Note: the PDK is modified. The flow below ran on IHP SG13G2 with a modified .lib file, in which the cells' delays, pin capacitances and power were randomly rescaled. The results are therefore not those of the original IHP SG13G2. The other PDK files (.lef, .gds, wire RC) are unchanged.

<file path="src/rtl/guess_game_ctrl_if.sv">
// guess_game_ctrl_if: button/switch inputs and display/status outputs of the guessing-game controller.
interface guess_game_ctrl_if;
    logic        i_start_btn;
    logic        i_guess_btn;
    logic [3:0]  i_guess_val;
    logic [15:0] o_disp_val;
    logic [3:0]  o_tries_left;
    logic        o_win;
    logic        o_lose;
    modport master (output i_start_btn, i_guess_btn, i_guess_val, input o_disp_val, o_tries_left, o_win, o_lose);
    modport slave (input i_start_btn, i_guess_btn, i_guess_val, output o_disp_val, o_tries_left, o_win, o_lose);
endinterface

</file>
<file path="src/rtl/guess_game_ctrl.sv">
// guess_game_ctrl: number-guessing game FSM driving a one-hot symbol bus for the 7-segment decoder.
module guess_game_ctrl #(
    parameter int HOLD_CYCLES = 100_000_000,
    parameter int MAX_TRIES   = 4
) (
    input logic clk,
    input logic rst,
    guess_game_ctrl_if.slave bus
);
    typedef enum logic [2:0] {IDLE, GUESS, HI, LO, WIN, LOSE} state_t;
    localparam int HW = $clog2(HOLD_CYCLES + 1);
    localparam logic [HW-1:0] HOLD_LAST = HW'(HOLD_CYCLES - 1);
    localparam logic [HW-1:0] HOLD_MAX = HW'(HOLD_CYCLES);
    localparam logic [3:0] TRIES_INIT = 4'(MAX_TRIES);
    state_t r_state, w_state_n;
    logic [3:0] r_ctr, r_secret, w_secret_n, r_tries, w_tries_n, w_idx;
    logic [HW-1:0] r_hold;
    logic [15:0] r_disp;
    logic r_start_q, r_guess_q, r_win, r_lose;
    logic w_start_e, w_guess_e, w_valid;
    assign w_start_e = bus.i_start_btn & ~r_start_q;
    assign w_guess_e = bus.i_guess_btn & ~r_guess_q;
    assign w_valid = bus.i_guess_val <= 4'd9;
    // Restart takes priority over any guess in the same cycle.
    always_comb begin
        w_state_n = r_state;
        w_tries_n = r_tries;
        w_secret_n = r_secret;
        if (w_start_e) begin
            w_state_n = GUESS;
            w_tries_n = TRIES_INIT;
            w_secret_n = r_ctr;
        end else begin
            case (r_state)
                GUESS: if (w_guess_e && w_valid) begin
                    if (bus.i_guess_val == r_secret) w_state_n = WIN;
                    else if (r_tries == 4'd1) begin
                        w_tries_n = 4'd0;
                        w_state_n = LOSE;
                    end else begin
                        w_tries_n = r_tries - 4'd1;
                        w_state_n = bus.i_guess_val > r_secret ? HI : LO;
                    end
                end
                HI, LO: if (r_hold == HOLD_LAST) w_state_n = GUESS;
                default: ;
            endcase
        end
        w_idx = r_state == IDLE  ? 4'd12 :
                r_state == GUESS ? (w_valid ? bus.i_guess_val : 4'd14) :
                r_state == HI    ? 4'd10 :
                r_state == LO    ? 4'd11 :
                r_state == WIN   ? 4'd13 : 4'd15;
    end
    always_ff @(posedge clk) begin
        if (rst) begin
            r_state <= IDLE;
            r_ctr <= '0;
            r_secret <= '0;
            r_tries <= TRIES_INIT;
            r_hold <= '0;
            r_disp <= 16'h1000;
            r_start_q <= 1'b1;
            r_guess_q <= 1'b1;
            r_win <= 1'b0;
            r_lose <= 1'b0;
        end else begin
            r_state <= w_state_n;
            r_ctr <= r_ctr == 4'd9 ? 4'd0 : r_ctr + 4'd1;
            r_secret <= w_secret_n;
            r_tries <= w_tries_n;
            // Counter only runs while a verdict is shown, so it is zero on every HI/LO entry.
            r_hold <= (r_state == HI || r_state == LO) ? (r_hold == HOLD_MAX ? r_hold : r_hold + 1'b1) : '0;
            r_disp <= 16'd1 << w_idx;
            r_start_q <= bus.i_start_btn;
            r_guess_q <= bus.i_guess_btn;
            r_win <= w_state_n == WIN;
            r_lose <= w_state_n == LOSE;
        end
    end
    assign bus.o_disp_val = r_disp;
    assign bus.o_tries_left = r_tries;
    assign bus.o_win = r_win;
    assign bus.o_lose = r_lose;
endmodule

</file>
<file path="src/flat_wrapper.sv">
// flat-port wrapper written by rule: the top's interface ports become plain ports
module guess_game_ctrl_flat 
#(
    parameter int HOLD_CYCLES = 100_000_000,
    parameter int MAX_TRIES   = 4
)
  (clk, rst, bus_i_start_btn, bus_i_guess_btn, bus_i_guess_val, bus_o_disp_val, bus_o_tries_left, bus_o_win, bus_o_lose);
  guess_game_ctrl_if bus_i ();
  input logic clk;
  input logic rst;
  input wire logic [$bits(bus_i.i_start_btn)-1:0] bus_i_start_btn;
  input wire logic [$bits(bus_i.i_guess_btn)-1:0] bus_i_guess_btn;
  input wire logic [$bits(bus_i.i_guess_val)-1:0] bus_i_guess_val;
  output wire logic [$bits(bus_i.o_disp_val)-1:0] bus_o_disp_val;
  output wire logic [$bits(bus_i.o_tries_left)-1:0] bus_o_tries_left;
  output wire logic [$bits(bus_i.o_win)-1:0] bus_o_win;
  output wire logic [$bits(bus_i.o_lose)-1:0] bus_o_lose;
  assign bus_i.i_start_btn = bus_i_start_btn;
  assign bus_i.i_guess_btn = bus_i_guess_btn;
  assign bus_i.i_guess_val = bus_i_guess_val;
  assign bus_o_disp_val = bus_i.o_disp_val;
  assign bus_o_tries_left = bus_i.o_tries_left;
  assign bus_o_win = bus_i.o_win;
  assign bus_o_lose = bus_i.o_lose;
  guess_game_ctrl #(.HOLD_CYCLES(HOLD_CYCLES), .MAX_TRIES(MAX_TRIES)) u_core (.clk(clk), .rst(rst), .bus(bus_i));
endmodule
</file>
<file path="config.mk">
export PLATFORM = ihp-sg13g2
export DESIGN_NAME = guess_game_ctrl_flat
export DESIGN_NICKNAME = d
export VERILOG_FILES = /design/src/rtl/guess_game_ctrl_if.sv /design/src/rtl/guess_game_ctrl.sv /design/src/flat_wrapper.sv
export SDC_FILE = /design/constraint.sdc
export NUM_CORES = 1
export LEC_CHECK = 0
export BUFFER_PORTS_ARGS = -buffer_cell sg13g2_buf_2
export CORE_UTILIZATION = 40
export CTS_CLUSTER_SIZE = 6
export DETAILED_ROUTE_END_ITERATION = 10
export GPL_TIMING_DRIVEN = 0
export LIB_FILES = /design/modified/sg13g2_stdcell_typ_1p20V_25C.lib
export SETUP_SLACK_MARGIN = 0.3
export SLEW_MARGIN = 20
export SYNTH_ARGS = -nofsm -noshare
export SYNTH_HDL_FRONTEND = slang
export SYNTH_SLANG_ARGS = --single-unit
</file>
<file path="constraint.sdc">
create_clock -name clk -period 3.25 [get_ports clk]
set_clock_uncertainty 0.15 [all_clocks]
set_input_delay 0.4875 -clock clk [delete_from_list [all_inputs] [get_ports clk]]
set_output_delay 0.4875 -clock clk [all_outputs]
set_load 0.005 [all_outputs]
</file>
<file path="ihp-sg13g2_excerpts/config.mk">
# From ihp-sg13g2/config.mk (excerpt)
# The design's config.mk overrides what is set with ?=.
export DONT_USE_CELLS += \
sg13g2_lgcp_1 \
sg13g2_sighold \
sg13g2_slgcp_1 \
sg13g2_dfrbp_2
export MIN_ROUTING_LAYER    ?= Metal2
export MAX_ROUTING_LAYER    ?= Metal5
</file>
<file path="ihp-sg13g2_excerpts/tech.lef">
# From ihp-sg13g2/lef/sg13g2_tech.lef (excerpt)
LAYER Metal1
  TYPE ROUTING ;
  DIRECTION HORIZONTAL ;
  PITCH 0.42 ;
  WIDTH 0.16 ;
END Metal1
LAYER Metal2
  TYPE ROUTING ;
  DIRECTION VERTICAL ;
  PITCH 0.48 ;
  WIDTH 0.20 ;
END Metal2
LAYER Metal3
  TYPE ROUTING ;
  DIRECTION HORIZONTAL ;
  PITCH 0.42 ;
  WIDTH 0.20 ;
END Metal3
LAYER Metal4
  TYPE ROUTING ;
  DIRECTION VERTICAL ;
  PITCH 0.48 ;
  WIDTH 0.20 ;
END Metal4
LAYER Metal5
  TYPE ROUTING ;
  DIRECTION HORIZONTAL ;
  PITCH 0.42 ;
  WIDTH 0.20 ;
END Metal5
# From ihp-sg13g2/lef/sg13g2_stdcell.lef (excerpt)
SITE CoreSite
  CLASS CORE ;
  SIZE 0.48 BY 3.78 ;
END CoreSite
</file>
<file path="ihp-sg13g2_excerpts/setRC.tcl">
# From ihp-sg13g2/setRC.tcl (excerpt)
# Resistance in kohm and capacitance in pF, per um of wire. Final timing uses extracted values instead.
set_layer_rc -layer Metal2 -resistance 2.53519E-03 -capacitance 1.69121E-04
set_layer_rc -layer Metal3 -resistance 1.54329E-03 -capacitance 1.82832E-04
set_layer_rc -layer Metal4 -resistance 6.31424E-04 -capacitance 1.66454E-04
set_layer_rc -layer Metal5 -resistance 6.84051E-04 -capacitance 8.57431E-05
set_wire_rc -signal -resistance 2.07259E-03 -capacitance 1.73072E-04
set_wire_rc -clock -resistance 2.48603E-03 -capacitance 1.44812E-04
</file>
<file path="ihp-sg13g2_excerpts/modified/cells.lib">
/* modified .lib: these are not the original PDK's values */
/* An excerpt, not the whole library; the values are the modified ones that the flow read. Cells:
   for some kinds of gate, the type with the most total area after synthesis of run 1. It also
   covers part of the worst setup path after synthesis of run 1. Some of that path's arcs have their
   delay table, with only the index points near the path's slews and loads. Further tables are
   examples, with their first few index points only. Everything else is left out. */
/* /design/modified/sg13g2_stdcell_typ_1p20V_25C.lib (modified) */
library (sg13g2_stdcell_typ_1p20V_25C) {
  delay_model : table_lookup;
  capacitive_load_unit (1,pf);
  leakage_power_unit : "1pW";
  time_unit : "1ns";
  voltage_unit : "1V";
  nom_voltage : 1.2;
  power_lut_template (POWER_7x7ds1) {
    variable_1 : input_transition_time;
    variable_2 : total_output_net_capacitance;
  }
  lu_table_template (TIMING_DELAY_7x7ds1) {
    variable_1 : input_net_transition;
    variable_2 : total_output_net_capacitance;
  }
  power_lut_template (passive_POWER_7x1ds1) {
    variable_1 : input_transition_time;
  }
  cell (sg13g2_a21oi_1) {
    area : 9.072;
    cell_leakage_power : 137.372;
    pin (Y) {
      direction : "output";
      function : "!((A1*A2)+B1)";
      max_capacitance : 0.3;
      timing () {
        related_pin : "A1";
        timing_sense : negative_unate;
        timing_type : combinational;
        cell_rise (TIMING_DELAY_7x7ds1) {
          index_1 ("0.0186, 0.0966");
          index_2 ("0.001, 0.0234, 0.039");
          values ( \
            "0.0370591, 0.141175, 0.212301", \
            "0.0573918, 0.166818, 0.238279" \
          );
        }
      }
    }
    pin (A1) {
      direction : "input";
      capacitance : 0.0022303;
    }
    pin (A2) {
      direction : "input";
      capacitance : 0.00225662;
    }
    pin (B1) {
      direction : "input";
      capacitance : 0.00212993;
    }
  }
  cell (sg13g2_and2_1) {
    area : 9.072;
    cell_leakage_power : 178.893;
    pin (X) {
      direction : "output";
      function : "(A*B)";
      max_capacitance : 0.3;
      timing () {
        related_pin : "B";
        timing_sense : positive_unate;
        timing_type : combinational;
        cell_fall (TIMING_DELAY_7x7ds1) {
          index_1 ("0.0966, 0.174");
          index_2 ("0.001, 0.0234");
          values ( \
            "0.104182, 0.165868", \
            "0.129322, 0.192451" \
          );
        }
      }
    }
    pin (A) {
      direction : "input";
      capacitance : 0.00185607;
    }
    pin (B) {
      direction : "input";
      capacitance : 0.00185137;
    }
  }
  cell (sg13g2_buf_4) {
    area : 14.5152;
    cell_leakage_power : 317.113;
    pin (X) {
      direction : "output";
      function : "A";
      max_capacitance : 1.2;
      timing () {
        related_pin : "A";
        timing_sense : positive_unate;
        timing_type : combinational;
        cell_rise (TIMING_DELAY_7x7ds1) {
          index_1 ("0.0186, 0.0966, 0.174");
          index_2 ("0.001, 0.0936");
          values ( \
            "0.0758231, 0.156725", \
            "0.120441, 0.202609", \
            "0.152014, 0.236827" \
          );
        }
      }
    }
    pin (A) {
      direction : "input";
      capacitance : 0.00385024;
    }
  }
  cell (sg13g2_dfrbpq_1) {
    area : 48.9888;
    cell_leakage_power : 699.407;
    pin (Q) {
      direction : "output";
      function : "IQ";
      max_capacitance : 0.3;
      timing () {
        related_pin : "CLK";
        timing_sense : non_unate;
        timing_type : rising_edge;
        cell_rise (TIMING_DELAY_7x7ds1) {
          index_1 ("0.0186, 0.0966");
          index_2 ("0.001, 0.0234");
          values ( \
            "0.103166, 0.146227", \
            "0.127963, 0.171403" \
          );
        }
      }
    }
    pin (CLK) {
      direction : "input";
      capacitance : 0.00307434;
      internal_power () {
        rise_power (passive_POWER_7x1ds1) {
          index_1 ("0.0186, 0.0966, 0.174");
          values ( \
            "0.0195528, 0.0188691, 0.0189158" \
          );
        }
      }
    }
    pin (D) {
      direction : "input";
      capacitance : 0.00157578;
    }
    pin (RESET_B) {
      direction : "input";
      capacitance : 0.00564619;
    }
    ff (IQ,IQN) {
      clear : "RESET_B'";
      clocked_on : "CLK";
      next_state : "D";
    }
  }
  cell (sg13g2_inv_1) {
    area : 5.4432;
    cell_leakage_power : 71.8236;
    pin (Y) {
      direction : "output";
      function : "!(A)";
      max_capacitance : 0.3;
      timing () {
        related_pin : "A";
        timing_sense : negative_unate;
        timing_type : combinational;
        cell_rise (TIMING_DELAY_7x7ds1) {
          index_1 ("0.0186, 0.0966");
          index_2 ("0.001, 0.0234");
          values ( \
            "0.0158348, 0.0653706", \
            "0.0306717, 0.0980818" \
          );
        }
      }
    }
    pin (A) {
      direction : "input";
      capacitance : 0.0028101;
    }
  }
  cell (sg13g2_mux2_1) {
    area : 18.144;
    cell_leakage_power : 199.535;
    pin (X) {
      direction : "output";
      function : "(!S*A0)+(S*A1)";
      max_capacitance : 0.3;
      timing () {
        related_pin : "A0";
        timing_sense : positive_unate;
        timing_type : combinational;
        cell_rise (TIMING_DELAY_7x7ds1) {
          index_1 ("0.0186, 0.0966, 0.174");
          index_2 ("0.001, 0.0234");
          values ( \
            "0.0754296, 0.142855", \
            "0.109336, 0.177079", \
            "0.13241, 0.201005" \
          );
        }
      }
    }
    pin (A0) {
      direction : "input";
      capacitance : 0.00205761;
    }
    pin (A1) {
      direction : "input";
      capacitance : 0.00213461;
    }
    pin (S) {
      direction : "input";
      capacitance : 0.00373723;
    }
  }
  cell (sg13g2_nand2_1) {
    area : 7.2576;
    cell_leakage_power : 79.6207;
    pin (Y) {
      direction : "output";
      function : "!(A*B)";
      max_capacitance : 0.3;
    }
    pin (A) {
      direction : "input";
      capacitance : 0.00317452;
    }
    pin (B) {
      direction : "input";
      capacitance : 0.00327593;
    }
  }
  cell (sg13g2_nand4_1) {
    area : 10.8864;
    pin (Y) {
      direction : "output";
      function : "!(A*B*C*D)";
      max_capacitance : 0.3;
      timing () {
        related_pin : "B";
        timing_sense : negative_unate;
        timing_type : combinational;
        cell_fall (TIMING_DELAY_7x7ds1) {
          index_1 ("0.0186, 0.0966, 0.174");
          index_2 ("0.001, 0.0234");
          values ( \
            "0.0648131, 0.22677", \
            "0.0883651, 0.255915", \
            "0.105138, 0.283551" \
          );
        }
      }
    }
    pin (A) {
      direction : "input";
      capacitance : 0.00315813;
    }
    pin (B) {
      direction : "input";
      capacitance : 0.00331137;
    }
    pin (C) {
      direction : "input";
      capacitance : 0.00333198;
    }
    pin (D) {
      direction : "input";
      capacitance : 0.00329927;
    }
  }
  cell (sg13g2_nor2_1) {
    area : 7.2576;
    cell_leakage_power : 68.8265;
    pin (Y) {
      direction : "output";
      function : "!(A+B)";
      max_capacitance : 0.3;
      internal_power () {
        related_pin : "B";
        rise_power (POWER_7x7ds1) {
          index_1 ("0.0186, 0.0966");
          index_2 ("0.001, 0.0234, 0.039");
          values ( \
            "0.00270526, 0.00321125, 0.00321429", \
            "0.00260423, 0.00290449, 0.00294751" \
          );
        }
      }
    }
    pin (A) {
      direction : "input";
      capacitance : 0.00255417;
    }
    pin (B) {
      direction : "input";
      capacitance : 0.00245201;
    }
  }
  cell (sg13g2_nor4_1) {
    area : 10.8864;
    pin (Y) {
      direction : "output";
      function : "!(A+B+C+D)";
      max_capacitance : 0.3;
      timing () {
        related_pin : "B";
        timing_sense : negative_unate;
        timing_type : combinational;
        cell_rise (TIMING_DELAY_7x7ds1) {
          index_1 ("0.0186, 0.0966");
          index_2 ("0.001, 0.0234");
          values ( \
            "0.0765714, 0.260693", \
            "0.0938641, 0.278834" \
          );
        }
      }
    }
    pin (A) {
      direction : "input";
      capacitance : 0.00250887;
    }
    pin (B) {
      direction : "input";
      capacitance : 0.00252252;
    }
    pin (C) {
      direction : "input";
      capacitance : 0.00249676;
    }
    pin (D) {
      direction : "input";
      capacitance : 0.00237938;
    }
  }
  cell (sg13g2_o21ai_1) {
    area : 9.072;
    cell_leakage_power : 108.91;
    pin (Y) {
      direction : "output";
      function : "!((A1+A2)*B1)";
      max_capacitance : 0.3;
      timing () {
        related_pin : "A1";
        timing_sense : negative_unate;
        timing_type : combinational;
        cell_rise (TIMING_DELAY_7x7ds1) {
          index_1 ("0.0186, 0.0966");
          index_2 ("0.001, 0.0234");
          values ( \
            "0.070852, 0.237045", \
            "0.101069, 0.271394" \
          );
        }
      }
    }
    pin (A1) {
      direction : "input";
      capacitance : 0.00296696;
    }
    pin (A2) {
      direction : "input";
      capacitance : 0.00293973;
    }
    pin (B1) {
      direction : "input";
      capacitance : 0.00282447;
    }
  }
  cell (sg13g2_or2_1) {
    area : 9.072;
    cell_leakage_power : 124.087;
    pin (X) {
      direction : "output";
      function : "(A+B)";
      max_capacitance : 0.3;
    }
    pin (A) {
      direction : "input";
      capacitance : 0.00269094;
    }
    pin (B) {
      direction : "input";
      capacitance : 0.00250386;
    }
  }
  cell (sg13g2_or3_1) {
    area : 12.7008;
    pin (X) {
      direction : "output";
      function : "(A+B+C)";
      max_capacitance : 0.3;
      timing () {
        related_pin : "C";
        timing_sense : positive_unate;
        timing_type : combinational;
        cell_fall (TIMING_DELAY_7x7ds1) {
          index_1 ("0.0186, 0.0966, 0.174");
          index_2 ("0.001, 0.0234, 0.039");
          values ( \
            "0.123904, 0.206096, 0.248345", \
            "0.155436, 0.238344, 0.280259", \
            "0.180802, 0.265147, 0.307582" \
          );
        }
      }
    }
    pin (A) {
      direction : "input";
      capacitance : 0.00282771;
    }
    pin (B) {
      direction : "input";
      capacitance : 0.00275512;
    }
    pin (C) {
      direction : "input";
      capacitance : 0.00261936;
    }
  }
  cell (sg13g2_tiehi) {
    area : 7.2576;
    cell_leakage_power : 81.2925;
    pin (L_HI) {
      direction : "output";
      function : "1";
    }
  }
  cell (sg13g2_xor2_1) {
    area : 14.5152;
    cell_leakage_power : 264.288;
    pin (X) {
      direction : "output";
      function : "(A^B)";
      max_capacitance : 0.3;
      timing () {
        related_pin : "A";
        timing_sense : non_unate;
        timing_type : combinational;
        cell_rise (TIMING_DELAY_7x7ds1) {
          index_1 ("0.0186, 0.0966, 0.174");
          index_2 ("0.001, 0.0234");
          values ( \
            "0.0352357, 0.1144", \
            "0.0524038, 0.13426", \
            "0.06291, 0.150978" \
          );
        }
      }
      internal_power () {
        related_pin : "B";
        rise_power (POWER_7x7ds1) {
          index_1 ("0.0186, 0.0966, 0.174");
          index_2 ("0.001, 0.0234, 0.039");
          values ( \
            "0.0120229, 0.0113145, 0.0109482", \
            "0.0108438, 0.0107499, 0.0105133", \
            "0.0105805, 0.0106163, 0.0104427" \
          );
        }
      }
    }
    pin (A) {
      direction : "input";
      capacitance : 0.0064347;
    }
    pin (B) {
      direction : "input";
      capacitance : 0.00575188;
    }
  }
}
</file>
# results with the modified .lib
==> Use of the excerpt's cells after synthesis of run 1 <==
{ "synth_cells_by_type": {"columns": ["lib_cell", "count", "total_area_um2"], "rows": [
  ["dfrbpq_1", 62, 3037.3],
  ["nor2_1", 46, 333.8],
  ["xor2_1", 16, 232.2],
  ["nand2_1", 25, 181.4],
  ["a21oi_1", 15, 136.1],
  ["nor4_1", 11, 119.8],
  ["and2_1", 13, 117.9],
  ["nand4_1", 10, 108.9],
  ["o21ai_1", 10, 90.7],
  ["inv_1", 10, 54.4],
  ["or2_1", 6, 54.4],
  ["buf_4", 2, 29.0],
  ["mux2_1", 1, 18.1],
  ["or3_1", 1, 12.7],
  ["tiehi", 1, 7.3],
  ["other types (16)", 86, 968.9],
  ["total", 315, 5503.0]
]} }

==> Worst setup path after synthesis of run 1, arc by arc <==
No wires, ideal clock.
{ "synth_launch": {"path_kind": "input-to-reg", "port_arrival_ns": 0.4875} }
{ "synth_path_arcs": {"columns": ["lib_cell", "arc", "edges", "input_slew_ns", "load_cap_pF", "arc_delay_ns"], "rows": [
  ["o21ai_1", "A1 to Y", "fall to rise", 0.0000, 0.0075, 0.1114],
  ["nand4_1", "B to Y", "rise to fall", 0.1148, 0.0114, 0.1710],
  ["and2_1", "B to X", "fall to fall", 0.1504, 0.0025, 0.1259],
  ["or3_1", "C to X", "fall to fall", 0.0254, 0.0078, 0.1518],
  ["nor4_1", "B to Y", "fall to rise", 0.0536, 0.0016, 0.0890]
]} }
{ "synth_path_end": {"t_arrival_ns": 1.1365, "required_ns": 3.0143, "path_slack_ns": 1.8778} }

# results with the modified .lib
==> results of run 1 <==
## logic make-up (layout without fill, tap and decap cells)
kind of cell | Yosys count | in the layout | share of synthesized area
buf+inv | 18 | 73 | 0.0241
mux | 1 | 1 | 0.00330
simple gates | 169 | 169 | 0.278
other cells | 1 | 62 | 0.00132
flops | 62 | 62 | 0.552
xor+xnor | 30 | 30 | 0.0791
compound gates | 34 | 34 | 0.0623
## placed cells by master, fill, tap and decap left out, types with 2 or more instances in the layout
master / Yosys / layout
buf_2: 3 / 32
or4_1: 3 / 3
and4_2: 3 / 3
nor4_1: 11 / 11
and3_1: 4 / 4
nand2_1: 25 / 25
nor2b_1: 10 / 10
nand4_1: 10 / 10
a21oi_1: 15 / 15
buf_4: 2 / 3
or2_1: 6 / 6
o21ai_1: 10 / 10
dfrbpq_1: 62 / 62
nor2_1: 46 / 46
xor2_1: 16 / 16
buf_1: 3 / 10
nand3_1: 10 / 10
and4_1: 2 / 2
xnor2_1: 14 / 14
inv_1: 10 / 12
a21o_1: 6 / 6
nand3b_1: 4 / 4
buf_8: 0 / 16
and2_1: 13 / 13
nand2b_1: 15 / 15
a221oi_1: 2 / 2
tiehi: 1 / 62
nor3_1: 5 / 5
## worst max-delay path by stage
stage,slack [ns],end,cells after the start,start
after floorplan,1.88,u_core.bus.o_lose$_SDFF_PP0_,5,bus_i_guess_val[2]
after global placement,1.56,u_core.bus.o_lose$_SDFF_PP0_,6,bus_i_guess_val[1]
after detailed placement,1.56,u_core.bus.o_lose$_SDFF_PP0_,6,bus_i_guess_val[1]
after CTS,1.85,u_core.bus.o_lose$_SDFF_PP0_,7,u_core.r_state[2]$_SDFF_PP0_
after global routing,1.74,u_core.bus.o_lose$_SDFF_PP0_,7,u_core.r_state[2]$_SDFF_PP0_
final,1.86,u_core.bus.o_lose$_SDFF_PP0_,7,u_core.r_state[2]$_SDFF_PP0_
## flip-flops by register name, summed over array words and instances, names as in the netlist
| signal | flops |
|---|---|
| u_core.r_guess_q | 1 |
| u_core.r_state | 3 |
| u_core.r_secret | 4 |
| u_core.bus.o_disp_val | 16 |
| u_core.r_hold | 27 |
| u_core.bus.o_tries_left | 4 |
| u_core.r_start_q | 1 |
| u_core.bus.o_lose | 1 |
| u_core.bus.o_win | 1 |
| u_core.r_ctr | 4 |
## where the power goes
group	switching (mW)	internal, mW
Sequential	0.00410	1.83
Clock	0.223	0.615
Combinational	0.0259	0.0236
Total	0.253	2.47
## per-layer routing
metal,vias to the layer above,track usage
Metal2,987,0.131
Metal4,0,0
Metal1,1287,-
Metal3,29,0.0871
Metal5,-,0
## worst register-to-register path, stage delays in order, from the launching register on
cell	delay, ns
dfrbpq_1	0.11
buf_2	0.08
buf_1	0.13
nor2_1	0.14
nand4_1	0.26
and2_1	0.15
or3_1	0.17
nor4_1	0.11
## layout make-up
type | count | area [µm²]
Buffer | 8 | 78.0
Clock buffer | 17 | 392
Clock inverter | 2 | 10.9
Fill cell | 789 | 6560
Inverter | 10 | 54.4
Multi-Input combinational cell | 234 | 2330
Sequential cell | 62 | 3040
Tie cell | 62 | 450
Timing Repair Buffer | 36 | 314
## stage by stage
| stage | utilization | cells |
|---|---|---|
| 2_1_floorplan | - | 376 |
| 5_1_grt | 0.504 | 431 |
| 3_3_place_gp | 0.469 | 405 |
| 6_report | 0.504 | 431 |
| 4_1_cts | 0.504 | 431 |
| 3_5_place_dp | 0.473 | 412 |
==> summary.md, run 1 <==
| Metric | Value |
|---|---|
| Status | complete, but fails checks |
| Failing checks | max-fanout violations |
| Worst skew pair latency | 0.36 ns |
| Vias in the first global route | 2486 |
| Htree depth | 4 |
| Placement Cell Area | 0.00626 mm² |
| Hold path start | u_core.r_hold[26]$_SDFFE_PP0N_ |
| Setup CP Type | reg2reg |
| Vias | 2303 |
| Worst Reg-to-Reg Cells | 7 |
| First-pass GRT wire length | 14100 µm |
| Critical Path Fanout Max | 8 |
| Critical-path cell list | buf_2 -> buf_1 -> nor2_1 -> nand4_1 -> and2_1 -> or3_1 -> nor4_1 |
| Crit-path leading delay family | simple AND/OR/NAND/NOR gates |
| CP max stage cell | nand4_1 |
| Crit-path max cell delay | 0.26 ns |
| Setup ws final | 1.86 ns |
| Pleak | 589 nW |
| Drt via density | 5.34 |
| CP Launch Type | register |
| R2R Path Start | u_core.r_state[2]$_SDFF_PP0_ |
| Area grow syn2layout | 21.1% |
| FMAX | 0.718 GHz |
| Post-CTS Resized | 0 |
| Share of cells above drive strength 1 | 0.128 |
| Fin. Hold Viols | 0 |
| Place WS | 1.56 ns |
| #FFs+latches synth | 62 |
| Worst hold slack | 0.0519 ns |
| DRT antenna net count | 0 |
| Slew HR | 0.825 |
| Seq/Total Area, Yosys | 0.552 |
| Final wirelength | 8220 µm |
| Largest net degree at the start of global routing | 17 |
| Worst-path clk slew | 0.04 ns |
| Reg2Reg Capture Point | u_core.bus.o_lose$_SDFF_PP0_ |
| Pins over their fanout limit | 1 |
| Area contributors post-synth | dfrbpq_1 55%, nor2_1 6.1%, xor2_1 4.2% |
| Synth Instances | 315 |
| Core box area | 0.0132 mm² |
| Clk root buf | buf_4 |
| Starting density of the core | 0.416 |
| CP Data Arrival Time | 1.51 ns |
| Postcts setup bufs | 0 |
| Initial drt markers | 142 |
| Hold crit path type | reg2reg |
| Die H | 152 µm |
| DRC viols | 0 |
| Area share of the largest cell type after synthesis | 0.552 |
| Number of buffers and inverters on the critical path | 2 |
| Post-synth top area cell | dfrbpq_1 |
| Final #Nets | 439 |
| Top post-synthesis cells by count | 62 x dfrbpq_1, 46 x nor2_1, 25 x nand2_1 |
| Worst Setup End Kind | register |
| Overall Power | 2.72 mW |
| Worst-margin pin slew | 0.439 ns |
| RSZ-0062 raised after global routing | false |
| IO buf count | 29 |
| N_diodes | 0 |
| Die Area | 0.0232 mm² |
| Final setup TNS | 0 ns |
| Hold worst-path end | u_core.r_hold[26]$_SDFFE_PP0N_ |
| Most numerous cell in the Yosys netlist | dfrbpq_1 |
| HPWL Detailed | 6270 µm |
| Post-Syn Area | 0.00550 mm² |
| Slew Viols, Final | 0 |
| Final Critical Period | 1.39 ns |
| Gr usage total | 0.0533 |
| Critical Path RT | 3.37 ns |
| Final period util | 0.428 |
| DRT Metal2 WL | 4350 µm |
| Metal3 routed WL | 3760 µm |
| Synth cell types | 31 |
| Final setup vio count | 0 |
| Gp weighted congestion | 0.481 |
| Avg Cell Area, Syn | 17.5 µm² |
| Gr ovfl total | 0 |
| DRT Pass-1 Iters | 4 |
| Die width | 152 µm |
| Max cap viols | 0 |
| Tap cell count | 0 |
| PD cells | 409 mW/mm² |
| Hold_buf cts | 0 |
| I/O pin count | 30 |
| Clk sinks | 62 |
| WL/cell | 19.1 µm |
| YS warnings | 1 |
| Synth Flop Type | dfrbpq_1 |
| Worst IR Drop VDD | 2.92 mV |
| CTS Buf Count | 17 |
| Initial antenna violation count | 0 |
| CTS tree | done |
| Finished Cell Area | 0.00666 mm² |
| FP Rows | 30 |
| WHS Path Cells | 2 |
| Metal4 WL | 113 µm |
| Clock Path Buffers | 2 |
| Flop-to-flop setup slack | 1.86 ns |
| Uppermost layer routed | Metal4 |
Note: power is estimated with default switching activity, not from simulation.
==> run 2, diff against run 1 <==
clock period = 1.2 ns   (was 3.25 ns; I/O delays follow)
# results with the modified .lib
==> summary.md, run 2 (synthesis gave the netlist of run 1 again) <==
| Metric | Value |
|---|---|
| Fin cells | 490 |
| N_diodes | 0 |
| Final setup TNS | -1.16 ns |
| Vias | 2545 |
| Largest net degree at the start of global routing | 17 |
| Critical-path cell list | and4_1 -> buf_8 -> nand4_1 -> or2_1 -> buf_8 -> buf_1 -> nor3_2 -> mux2_1 |
| Reg2Reg Capture Point | u_core.r_hold[23]$_SDFFE_PP0N_ |
| Critical Path Fanout Max | 6 |
| FP Rows | 30 |
| Slew HR | 0.880 |
| CP startpoint | u_core.r_hold[0]$_SDFFE_PP0N_ |
| Most common cell after layout, fill and taps aside | tiehi |
| Number of buffers and inverters on the critical path | 3 |
| Filler instances | 719 |
| Metal3 routed WL | 4060 µm |
| Tap cell count | 0 |
| Final period util | 1.10 |
| Slew Viols, Final | 0 |
| DRT Metal2 WL | 5440 µm |
| R2R Path Start | u_core.r_hold[0]$_SDFFE_PP0N_ |
| First-pass GRT wire length | 16100 µm |
| IO buf count | 29 |
| Worst-margin pin slew | 0.302 ns |
| Final Critical Period | 1.32 ns |
| Flop-to-flop setup slack | -0.12 ns |
| HPWL Detailed | 6420 µm |
| Critical Path Stages | 8 |
| Clk root buf | buf_4 |
| CP dominant cell by count | buf_8 |
| Final #Nets | 486 |
| Htree depth | 4 |
| Pins over their fanout limit | 1 |
| CP Launch Type | register |
| Worst Reg-to-Reg Cells | 8 |
| Critical Path RT | 1.34 ns |
| Worst-path clk slew | 0.04 ns |
| CP Capture Point | u_core.r_hold[23]$_SDFFE_PP0N_ |
| Most frequent cells in the layout | 62 x tiehi, 49 x buf_1, 49 x dfrbpq_1 |
| Worst IR Drop VDD | 19.9 mV |
| Worst Setup End Kind | register |
| Hold crit path type | in2reg |
| Biggest register | u_core.r_hold |
| Gr usage total | 0.0598 |
| Metal4 WL | 128 µm |
| Initial drt markers | 135 |
| CTS Buf Count | 17 |
| WL/cell | 19.6 µm |
| Worst skew pair latency | 0.37 ns |
| Share of cells above drive strength 1 | 0.255 |
| Hold_buf cts | 3 |
| CP max stage cell | and4_1 |
| Area grow syn2layout | 40.2% |
| Crit-path leading delay family | simple AND/OR/NAND/NOR gates |
| Gp weighted congestion | 0.472 |
| Status | complete, but fails checks |
| Fin. Hold Viols | 7 |
| Vias in the first global route | 2710 |
| Worst hold slack | -0.0762 ns |
| Initial antenna violation count | 0 |
| Die width | 152 µm |
| Die H | 152 µm |
| FMAX | 0.757 GHz |
| DRT antenna net count | 0 |
| Gr ovfl total | 0 |
| Max FFs per register | 27 |
| Drt via density | 5.19 |
| Dpl cells | 412 |
| CP Data Arrival Time | 1.46 ns |
| Starting density of the core | 0.416 |
| Setup CP Type | reg2reg |
| Final wirelength | 9630 µm |
| Crit-path max cell delay | 0.19 ns |
| RSZ-0062 raised after global routing | true |
| Place WS | -0.242 ns |
| Setup ws final | -0.120 ns |
| Clk sinks | 62 |
| Final setup vio count | 18 |
| Pleak | 517 nW |
| DRT Pass-1 Iters | 4 |
| DRC viols | 0 |
| Core box area | 0.0132 mm² |
| PD cells | 988 mW/mm² |
| I/O pin count | 30 |
| Failing checks | negative hold slack, max-fanout violations, negative setup slack |
| Die Area | 0.0232 mm² |
| CTS tree | done |
| Max cap viols | 0 |
| Clock Path Buffers | 2 |
[run 2: cell count changes in the layout (fill, tap and decap cells not counted), sizes merged]
| cell | previous run | this run |
|---|---|---|
| buf | 61 | 117 |
| dlygate4sd3 | 0 | 3 |
[run 2: worst min path at each step]
stage                                    from                        endpoint  slack, ns  cells after the start
6_report                                  rst  u_core.r_hold[22]$_SDFFE_PP0N_      -0.08                      4
5_1_grt                                   rst  u_core.r_hold[24]$_SDFFE_PP0N_      -0.08                      4
4_1_cts                                   rst  u_core.r_hold[22]$_SDFFE_PP0N_      -0.09                      4
3_5_place_dp    u_core.r_hold[0]$_SDFFE_PP0N_   u_core.r_hold[0]$_SDFFE_PP0N_       0.05                      1
3_3_place_gp   u_core.r_hold[26]$_SDFFE_PP0N_  u_core.r_hold[26]$_SDFFE_PP0N_       0.04                      2
2_1_floorplan   u_core.r_hold[0]$_SDFFE_PP0N_   u_core.r_hold[0]$_SDFFE_PP0N_       0.03                      1
[run 2: per-layer routing]
layer,up-vias,GRT usage,share of wire
Metal5,-,0,0
Metal4,0,0,0.013
Metal3,41,0.0910,0.42
Metal2,1108,0.156,0.56
Metal1,1396,-,-
[run 2: repair_timing]
| action | 4_1_cts | 5_1_grt |
|---|---|---|
| endpoints found under the setup margin | 62 | 74 |
| gates resized for setup | 63 | 22 |
| setup buffers | 36 | 8 |
| endpoints found under the hold margin | 18 | 8 |
| pin swaps | 25 | 13 |
[run 2: report_power, final]
group          switching [mW]  internal (mW)
logic                  0.0773         0.0834
clock network           0.642           1.85
registers              0.0110           4.96
[run 2: final cells by class]
| cell class | count | area [µm²] | area share |
|---|---|---|---|
| multi-input cells | 234 | 2540 | 0.329 |
| repair buffers | 83 | 947 | 0.123 |
| flip-flops and latches | 62 | 3060 | 0.397 |
| inverters | 10 | 58.1 | 0.00752 |
| plain buffers | 8 | 169 | 0.0219 |
| tie cells | 62 | 450 | 0.0583 |
| clock buffers | 29 | 479 | 0.0621 |
| clock inverters | 2 | 10.9 | 0.00141 |
[run 2: worst register-to-register path: stages, from the launching register on]
cell and delay (ns):
dfrbpq_2 0.12, and4_1 0.19, buf_8 0.09, nand4_1 0.15, or2_1 0.18, buf_8 0.10
buf_1 0.07, nor3_2 0.05, mux2_1 0.15
[run 2: stage by stage]
stage,total power [mW],util,area [µm²]
6_report,7.63,0.583,7720
5_1_grt,7.79,0.583,7720
4_1_cts,7.67,0.569,7530
3_5_place_dp,5.15,0.478,6320
3_3_place_gp,5.15,0.474,6270
2_1_floorplan,5.11,-,6000
